$ cat src/rtl/nbit_alu.sv
// Registered N-bit ALU: eight operations selected by Mode,
// with carry/borrow/shift-out captured alongside the result.
module nbit_alu #(
    parameter int N = 4
) (
    input  logic         clk,
    input  logic         rst,
    input  logic [N-1:0] A,
    input  logic [N-1:0] B,
    input  logic         C_in,
    input  logic [2:0]   Mode,
    output logic [N-1:0] Result,
    output logic         C_out
);

    localparam logic [2:0] OP_ADD = 3'b000;
    localparam logic [2:0] OP_SUB = 3'b001;
    localparam logic [2:0] OP_AND = 3'b010;
    localparam logic [2:0] OP_OR  = 3'b011;
    localparam logic [2:0] OP_XOR = 3'b100;
    localparam logic [2:0] OP_NOT = 3'b101;
    localparam logic [2:0] OP_SHL = 3'b110;
    localparam logic [2:0] OP_SHR = 3'b111;

    logic [N:0] a_x;
    logic [N:0] b_x;
    logic [N:0] c_x;
    logic [N:0] alu_d;
    logic [N:0] alu_q;

    assign a_x = {1'b0, A};
    assign b_x = {1'b0, B};
    assign c_x = {{N{1'b0}}, C_in};

    // Bit N carries the carry, borrow (wrap of the N+1 bit difference),
    // or the bit shifted out; logic ops leave it clear.
    always_comb begin
        alu_d = '0;
        unique case (Mode)
            OP_ADD: alu_d = a_x + b_x + c_x;
            OP_SUB: alu_d = a_x - b_x - c_x;
            OP_AND: alu_d = {1'b0, A & B};
            OP_OR:  alu_d = {1'b0, A | B};
            OP_XOR: alu_d = {1'b0, A ^ B};
            OP_NOT: alu_d = {1'b0, ~A};
            OP_SHL: alu_d = {A, C_in};
            OP_SHR: alu_d = {A[0], C_in, A[N-1:1]};
            default: alu_d = '0;
        endcase
    end

    always_ff @(posedge clk) begin
        if (rst) begin
            alu_q <= '0;
        end else begin
            alu_q <= alu_d;
        end
    end

    assign Result = alu_q[N-1:0];
    assign C_out  = alu_q[N];

endmodule

$ cat config.mk
export PLATFORM = asap7
export DESIGN_NAME = nbit_alu
export DESIGN_NICKNAME = d
export VERILOG_FILES = /design/src/rtl/nbit_alu.sv
export SDC_FILE = /design/constraint.sdc
export NUM_CORES = 1
export LEC_CHECK = 0
export BUFFER_PORTS_ARGS = -buffer_cell BUFx2_ASAP7_75t_R
export CAP_MARGIN = 20
export CELL_PAD_IN_SITES_DETAIL_PLACEMENT = 2
export CELL_PAD_IN_SITES_GLOBAL_PLACEMENT = 2
export CORE_UTILIZATION = 35
export CORNER = TC
export DETAILED_ROUTE_END_ITERATION = 10
export PLACE_DENSITY_LB_ADDON = 0.1
export REMOVE_ABC_BUFFERS = 1
export SETUP_SLACK_MARGIN = 10.0
export SLEW_MARGIN = 20
export SYNTH_ARGS = -nofsm -noshare
export SYNTH_HDL_FRONTEND = slang
export SYNTH_SLANG_ARGS = --single-unit
export TNS_END_PERCENT = 5
$ cat constraint.sdc
# times in ps, capacitances in fF
create_clock -name clk -period 380 [get_ports clk]
set_clock_uncertainty 10 [all_clocks]
set_input_delay 19 -clock clk [delete_from_list [all_inputs] [get_ports clk]]
set_output_delay 19 -clock clk [all_outputs]
set_load 2 [all_outputs]
==> results of run 1 <==
## what timing repair did
| item | 4_1_cts | 5_1_grt |
|---|---|---|
| hold buffers | 1 | 0 |
| gates resized for setup | 0 | 0 |
| hold endpoints to repair | 1 | 0 |
## worst max-delay path: stages
cell,delay [ps]
BUFx2,26
FAx1,29
INVx1,18
FAx1,32
FAx1,59
OA211x2,33
AO21x1,20
OA21x2,22
## where the power goes
group          switching, mW  internal [mW]
clock                0.00635         0.0105
sequential          0.000394         0.0176
combinational         0.0167         0.0170
## how the worst max path moves through the flow
stage	startpoint	to	cells after the start
after global placement	B[0]	alu_q[2]$_SDFF_PP0_	8
after detailed placement	B[0]	alu_q[2]$_SDFF_PP0_	8
final	B[0]	alu_q[2]$_SDFF_PP0_	8
after floorplan	B[0]	alu_q[2]$_SDFF_PP0_	7
after global routing	B[0]	alu_q[2]$_SDFF_PP0_	8
after CTS	B[0]	alu_q[2]$_SDFF_PP0_	8
## cells in the mapped netlist
cell	number
INVx1	19
AO21x1	11
AND3x1	8
AND2x2	5
AO32x1	5
DFFHQNx1	5
FAx1	5
OA211x2	5
NOR2x1	4
OA21x2	4
AND4x1	3
BUFx2	3
MAJx2	3
NAND2x1	3
XOR2x2	3
BUFx3	2
OR3x1	2
XNOR2x1	2
AO221x1	1
AOI221x1	1
BUFx6f	1
INVx2	1
MAJx3	1
OA31x2	1
XNOR2x2	1
## routing by layer
layer	vias up	share of wire, %
M1	358	-
M2	494	42
M3	31	48
M4	11	5.7
M5	0	3.7
M6	0	0
M7	-	0
## area by class of cell
type / count / area share (%)
multi-input cells: 68 / 60.3
flip-flops and latches: 5 / 11.1
repair buffers: 19 / 10.6
well taps: 40 / 8.92
inverters: 20 / 6.80
clock buffers: 4 / 2.23
## metrics by stage
| stage | hold slack (ps) | power, mW |
|---|---|---|
| floorplan | 7.11 | 0.0415 |
| global route | 2.26 | 0.0715 |
| CTS | 2.63 | 0.0692 |
| finish | 2.81 | 0.0686 |
| detailed placement | 26.3 | 0.0522 |
| global placement | 25.5 | 0.0518 |
## cell families (layout without fill, tap and decap cells)
group / after synthesis / count (layout) / share of synthesized area (%)
adder cells (fa/ha/maj): 9 / 9 / 14.5
flip-flops: 5 / 5 / 13.5
AND/OR/NAND/NOR: 25 / 25 / 20.7
XOR/XNOR: 6 / 6 / 9.20
buffers and inverters: 26 / 43 / 13.3
AO/OA/AOI/OAI: 28 / 28 / 28.8
## cells in the final DEF (no fill, tap or decap)
cell and count:
AND2x2 5, AND3x1 8, AND4x1 3, AO21x1 11
AO221x1 1, AO32x1 5, AOI221x1 1, BUFx2 23
DFFHQNx1 5, FAx1 5, INVx1 19, INVx2 1
MAJx2 3, MAJx3 1, NAND2x1 3, NOR2x1 4
OA211x2 5, OA21x2 4, OA31x2 1, OR3x1 2
XNOR2x1 2, XNOR2x2 1, XOR2x2 3
==> summary.txt, run 1 <==
Status
  – Status: completed

Global route
  – GR Util M4: 1.44%
  – Vias in the first global route: 941
  – GR Layer Usage M3: 10.6%
  – Total grt overflow: 0
  – Grt peak-use layer: M2
  – Largest net degree at the start of global routing: 18
  – First-pass GRT wire length: 413 um
  – M2 GRT Util: 12.6%
  – GR Util All Layers: 5.48%

Setup path
  – CP Data Arrival Time: 259 ps
  – CP Data Required Time: 393 ps
  – CP max FO: 5
  – Crit start category: input pin
  – Crit path kind: in -> reg
  – CP Capture Type: flop

Layout
  – Max reg flops: 5
  – Multi-input logic area: 7.89 um2
  – Design Area, Final: 13.1 um2
  – Top flop regs: alu_q x5
  – Inserted Diodes: 0
  – Non-Filler Instances: 156
  – Core Util, Final: 44.0%
  – Layout cell share with drive strength beyond 1: 40.5%
  – Final-stage net count: 136
  – Area delta synth->final: 21.4%
  – Seq. cell area: 1.46 um2
  – Layout filler cell count: 222
  – Register with the highest flop count: alu_q

CTS
  – Clock root buffer master: BUFx2
  – CTS Buffer Depth: 2
  – Clock Sink Count: 5
  – H-Tree Level Count: 1
  – CTS tree: done
  – Worst-path clk slew: 12 ps
  – CTS Buf Count: 3
  – Post-CTS Setup Inserts: 0

STA
  – Setup_tns: 0 ps
  – Max Clock Freq: 4.06 GHz
  – Fin crit share: 64.8%
  – Max-slew violations: 0
  – Slew @ Worst Pin: 69.7 ps
  – Final setup violation count: 0
  – Endpoints failing hold: 0
  – Final worst slack: 134 ps
  – RSZ-0062 raised after global routing: false
  – Normalized max-slew margin: 78.2%
  – Min Tclk post-route: 246 ps

Floorplanning
  – I/O pin cnt: 19
  – Initial core utilization: 36.2%
  – Core area: 29.7 um2
  – Die W: 7.55 um
  – Number of placement rows: 20
  – Die Y: 7.55 um
  – DIE AREA: 57.0 um2

Placement
  – IO Port Bufs: 18
  – Placed insts: 151
  – Post-place setup slack: 90.3 ps
  – Placed Instance Area: 12.7 um2
  – Final HPWL DP: 197 um
  – GPL Wtd Cong: 0.459

Worst hold path
  – WHS Path Cells: 3
  – Hold path endpoint: alu_q[3]$_SDFF_PP0_
  – HP Class: in -> reg
  – Hold_sp: rst

Flow run
  – Max_cap viols: 0

Synthesis
  – Post-Syn Area: 10.8 um2
  – Cell variety after synth: 25
  – Yosys reg bits: 5
  – Area share of the largest cell type after synthesis: 13.5%
  – Largest area contributor in the synthesized netlist: DFFHQNx1
  – Sequential area share after synthesis: 13.5%
  – Mapped Cells: 99
  – Mapped Avg Cell Area: 0.109 um2
  – Yosys warning total: 1
  – Ranking of synthesized cells by area: DFFHQNx1 14%, FAx1 9.5%, AO21x1 8.9%

Route
  – DRT antenna net count: 0
  – M4 WL: 14 um
  – M3 WL: 118 um
  – WL final: 246 um
  – WL/cell: 1.58 um
  – Via density: 5.73
  – Number of remaining DRC errors: 0
  – DRT Pass-1 Iters: 2
  – Drt initial violations: 17
  – M2 Wirelength: 103 um
  – Vias: 894

Power and ir drop
  – PwrDens: 5250 nW/um2
  – Leakage power: 9.28 nW
  – Worst VDD drop: 0.00268 V
Power figures use the tool's default switching activity.
==> run 2: changes to the inputs <==
--- a/config.mk
+++ b/config.mk
@@ -9,7 +9,7 @@
 export CAP_MARGIN = 20
 export CELL_PAD_IN_SITES_DETAIL_PLACEMENT = 2
 export CELL_PAD_IN_SITES_GLOBAL_PLACEMENT = 2
-export CORE_UTILIZATION = 35
+export CORE_UTILIZATION = 29
 export CORNER = TC
 export DETAILED_ROUTE_END_ITERATION = 10
 export PLACE_DENSITY_LB_ADDON = 0.1
==> constraint.sdc (replaced) <==
# times in ps, capacitances in fF
create_clock -name clk -period 220 [get_ports clk]
set_clock_uncertainty 10 [all_clocks]
set_input_delay 11 -clock clk [delete_from_list [all_inputs] [get_ports clk]]
set_output_delay 11 -clock clk [all_outputs]
set_load 2 [all_outputs]
==> summary.txt, run 2 (same netlist as run 1, synthesis figures left out) <==
Route
  – WL final: 271 um
  – M3 WL: 136 um
  – M2 Wirelength: 111 um
  – WL/cell: 1.61 um
  – Via density: 5.59
  – DRT Pass-1 Iters: 2
  – Number of remaining DRC errors: 0
  – M4 WL: 16 um
  – DRT antenna net count: 0
  – Drt initial violations: 22
  – Vias: 939

STA
  – Max-slew violations: 0
  – Hold WS: 7.80 ps
  – Slew @ Worst Pin: 64.7 ps
  – Setup_tns: 0 ps
  – RSZ-0062 raised after global routing: true
  – Endpoints failing hold: 0
  – Final setup violation count: 0
  – Max Clock Freq: 4.96 GHz
  – Fin crit share: 91.6%
  – Normalized max-slew margin: 79.8%
  – Min Tclk post-route: 202 ps
  – Final worst slack: 18.5 ps

Setup path
  – CP Data Arrival Time: 216 ps
  – CP Capture Type: flop
  – Crit start category: input pin
  – Crit path kind: in -> reg
  – CP most frequent cell: FAx1
  – CP max FO: 3
  – CP cell instances: BUFx12f, FAx1, INVx1, FAx1, FAx1, OA211x2, AO21x1, OA21x2
  – CP bufs+invs: 2
  – CP Data Required Time: 235 ps
  – CP top delay family: adder cells
  – Critical-path top delay cell: FAx1
  – Largest stage delay on the critical path: 51 ps

Placement
  – Final HPWL DP: 219 um
  – GPL Wtd Cong: 0.464
  – IO Port Bufs: 18
  – Post-place setup slack: -41.3 ps
  – Placed insts: 162
  – Placed Instance Area: 13.5 um2

Layout
  – Inserted Diodes: 0
  – Final-stage net count: 144
  – Core Util, Final: 40.4%
  – Most frequent cells in the layout: 20 x BUFx2, 19 x INVx1, 11 x AO21x1
  – Commonest non-fill, non-tap cell in the layout: BUFx2
  – Layout filler cell count: 251
  – Register with the highest flop count: alu_q
  – Layout cell share with drive strength beyond 1: 44.4%
  – Area delta synth->final: 34.8%
  – Seq. cell area: 1.46 um2
  – Top flop regs: alu_q x5
  – Max reg flops: 5
  – Non-Filler Instances: 168
  – Multi-input logic area: 7.89 um2
  – Design Area, Final: 14.5 um2

Global route
  – Vias in the first global route: 980
  – GR Util All Layers: 5.43%
  – First-pass GRT wire length: 456 um
  – Total grt overflow: 0
  – Largest net degree at the start of global routing: 17

Status
  – Status: completed

CTS
  – CTS Buffer Depth: 2
  – Post-CTS Setup Inserts: 0
  – Clock Sink Count: 5
  – Worst-path clk slew: 15 ps
  – CTS Buf Count: 3
  – Clock root buffer master: BUFx2
  – H-Tree Level Count: 1
  – CTS tree: done

Worst hold path
  – WHS Path Cells: 4
  – Hold_sp: rst
  – HP Class: in -> reg
  – Hold path endpoint: alu_q[3]$_SDFF_PP0_

Floorplanning
  – Die W: 8.10 um
  – Number of placement rows: 22
  – Core area: 35.9 um2
  – Initial core utilization: 30.0%
  – DIE AREA: 65.5 um2
  – Die Y: 8.10 um
  – I/O pin cnt: 19

Flow run
  – Max_cap viols: 0

Power and ir drop
  – Leakage power: 11.2 nW
  – PwrDens: 9710 nW/um2
  – Worst VDD drop: 0.00255 V
  – Total power: 0.141 mW
-- run 2: cell type report --
type                            count  share of cell area (%)
Tap cell                           44                    8.84
Clock buffer                        4                    2.91
Multi-Input combinational cell     68                    54.3
Sequential cell                     5                    10.0
Inverter                           20                    6.12
Timing Repair Buffer               27                    17.8
-- run 2: metal layers --
metal / GRT usage, % / up-vias / part of all wire [%]
M5: 1.57 / 0 / 2.2
M2: 12.2 / 522 / 41
M1: - / 373 / -
M3: 11.1 / 35 / 50
M4: 1.44 / 9 / 5.9
M6: 0 / 0 / 0
M7: 0 / - / 0
-- run 2: worst max-delay path by stage --
stage                     startpoint             endpoint  slack (ps)  depth (start not counted)
final                           B[0]  alu_q[2]$_SDFF_PP0_          18                          8
after global routing            B[0]  alu_q[2]$_SDFF_PP0_           9                          8
after CTS                       A[0]  alu_q[2]$_SDFF_PP0_           7                          8
after detailed placement        B[0]  alu_q[2]$_SDFF_PP0_         -41                          8
after global placement          A[0]  alu_q[3]$_SDFF_PP0_         -40                          9
after floorplan                 B[0]  alu_q[2]$_SDFF_PP0_          -3                          7
-- run 2: worst min-delay path, cell delays in order --
cell,delay [ps]
BUFx2,13
BUFx2,17
BUFx2,17
AOI221x1,9
-- run 2: power breakdown --
| group | leakage, nW | switching [mW] | internal, mW |
|---|---|---|---|
| combinational | 9.58 | 0.0297 | 0.0351 |
| clock | 0.512 | 0.0124 | 0.0328 |
| sequential | 1.13 | 0.000666 | 0.0303 |
-- run 2: timing repair --
| item | CTS | global route |
|---|---|---|
| hold buffers | 2 | 0 |
| pin swaps | 5 | 4 |
| setup endpoints to repair | 3 | 2 |
| endpoints found under the hold margin | 1 | 0 |
| gates resized for setup | 11 | 0 |
==> run 3: changes to the inputs <==
--- a/config.mk
+++ b/config.mk
@@ -12,7 +12,7 @@
 export CORE_UTILIZATION = 29
 export CORNER = TC
 export DETAILED_ROUTE_END_ITERATION = 10
-export PLACE_DENSITY_LB_ADDON = 0.1
+export PLACE_DENSITY = 0.8
 export REMOVE_ABC_BUFFERS = 1
 export SETUP_SLACK_MARGIN = 10.0
 export SLEW_MARGIN = 20
==> summary.txt, run 3 (same netlist as run 1, synthesis figures left out) <==
CTS
  – CTS tree: done
  – H-Tree Level Count: 1
  – CTS Buf Count: 3
  – Worst-path clk slew: 12 ps
  – Post-CTS Setup Inserts: 0
  – Clock root buffer master: BUFx2
  – Clock Sink Count: 5
  – CTS Buffer Depth: 2

Placement
  – Post-place setup slack: -43.8 ps
  – GPL Wtd Cong: 0.459
  – Final HPWL DP: 228 um
  – Placed insts: 166
  – IO Port Bufs: 18

Layout
  – Seq. cell area: 1.46 um2
  – Register with the highest flop count: alu_q
  – Non-Filler Instances: 172
  – Top flop regs: alu_q x5
  – Area delta synth->final: 37.9%
  – Layout cell share with drive strength beyond 1: 46.1%
  – Layout filler cell count: 253
  – Most frequent cells in the layout: 21 x BUFx2, 19 x INVx1, 11 x AO21x1
  – Commonest non-fill, non-tap cell in the layout: BUFx2
  – Inserted Diodes: 0
  – Multi-input logic area: 7.89 um2
  – Max reg flops: 5
  – Final-stage net count: 148

Power and ir drop
  – Combinational share of power: 53.2%
  – Leakage power: 11.6 nW
  – Clock share of power: 22.3%
  – Sw Ratio: 32.6%
  – PwrDens: 8560 nW/um2
  – Sequential power share: 24.5%
  – Int Power: 0.0857 mW
  – Net Switching: 0.0415 mW
  – Worst VDD drop: 0.00164 V

Route
  – Via density: 5.67
  – WL final: 276 um
  – DRT antenna net count: 0
  – DRT Pass-1 Iters: 2
  – Number of remaining DRC errors: 0
  – Vias: 976
  – Drt initial violations: 18
  – WL/cell: 1.60 um

Floorplanning
  – I/O pin cnt: 19
  – Number of placement rows: 22
  – Core area: 35.9 um2
  – Initial core utilization: 30.0%
  – Die W: 8.10 um
  – Die Y: 8.10 um
  – DIE AREA: 65.5 um2

STA
  – Endpoints failing hold: 0
  – Min Tclk post-route: 211 ps
  – Max-slew violations: 0
  – RSZ-0062 raised after global routing: true
  – Hold WS: 10.8 ps
  – Final setup violation count: 0
  – Normalized max-slew margin: 81.2%
  – Slew @ Worst Pin: 60.2 ps
  – Fin crit share: 95.9%
  – Setup_tns: 0 ps
  – Max Clock Freq: 4.74 GHz
  – Final worst slack: 9.00 ps

Global route
  – Total grt overflow: 0
  – Largest net degree at the start of global routing: 12
  – GR Util All Layers: 5.65%
  – First-pass GRT wire length: 471 um
  – Vias in the first global route: 1,049

Status
  – Status: completed

Flow run
  – Max_cap viols: 0

Setup path
  – Crit path kind: in -> reg
  – CP max FO: 3
  – CP Data Arrival Time: 224 ps
  – Crit start category: input pin
  – CP Capture Type: flop
  – CP Data Required Time: 233 ps

Worst hold path
  – HP Class: in -> reg
-- run 3: changes by cell type in the layout (fill, tap and decap cells not counted), sizes merged --
| cell | previous run | this run |
|---|---|---|
| BUF | 31 | 35 |
-- run 3: final cells by class --
cell class	count	share of cell area, %
inverters	20	5.99
clock buffers	4	1.96
well taps	44	8.64
multi-input cells	68	53.1
repair buffers	31	20.5
flip-flops and latches	5	9.81
-- run 3: path summary, 6_finish.rpt --
check | start | endpoint | slack [ps] | cells after the start
setup / recovery | B[0] | alu_q[2]$_SDFF_PP0_ | 9 | 8
hold / removal | rst | alu_q[3]$_SDFF_PP0_ | 11 | 4
-- run 3: power by group through the flow --
stage	clock network, mW	logic, mW	registers, mW
3_3_place_gp	0	0.0629	0.0317
5_1_grt	0.0301	0.0710	0.0312
2_1_floorplan	0	0.0399	0.0317
4_1_cts	0.0289	0.0678	0.0312
3_5_place_dp	0	0.0640	0.0319
6_report	0.0284	0.0677	0.0311
-- run 3: metal layers --
layer	global-route usage, %	vias up	wire, um
M2	11.9	541	110
M7	0	-	0
M3	12.3	46	142
M6	0	0	0
M1	-	382	-
M4	1.69	7	17
M5	1.38	0	5
-- run 3: worst max-delay path, stage by stage --
cell     delay, ps
BUFx12f         14
FAx1            22
INVx1           18
FAx1            33
FAx1            53
OA211x2         33
AO21x1          18
OA21x2          21
-- run 3: stage by stage --
stage | cell area, um2 | power [mW] | util (%)
2_1_floorplan | 10.2 | 0.0716 | -
3_3_place_gp | 13.9 | 0.0946 | 38.6
3_5_place_dp | 13.9 | 0.0959 | 38.6
4_1_cts | 14.9 | 0.128 | 41.4
5_1_grt | 14.9 | 0.132 | 41.4
6_report | 14.9 | 0.127 | 41.4
-- run 3: what timing repair did --
item	in CTS	in global routing
setup endpoints to repair	4	4
endpoints found under the hold margin	1	0
hold buffers	2	0
pin swaps	5	5
resized for setup	12	0
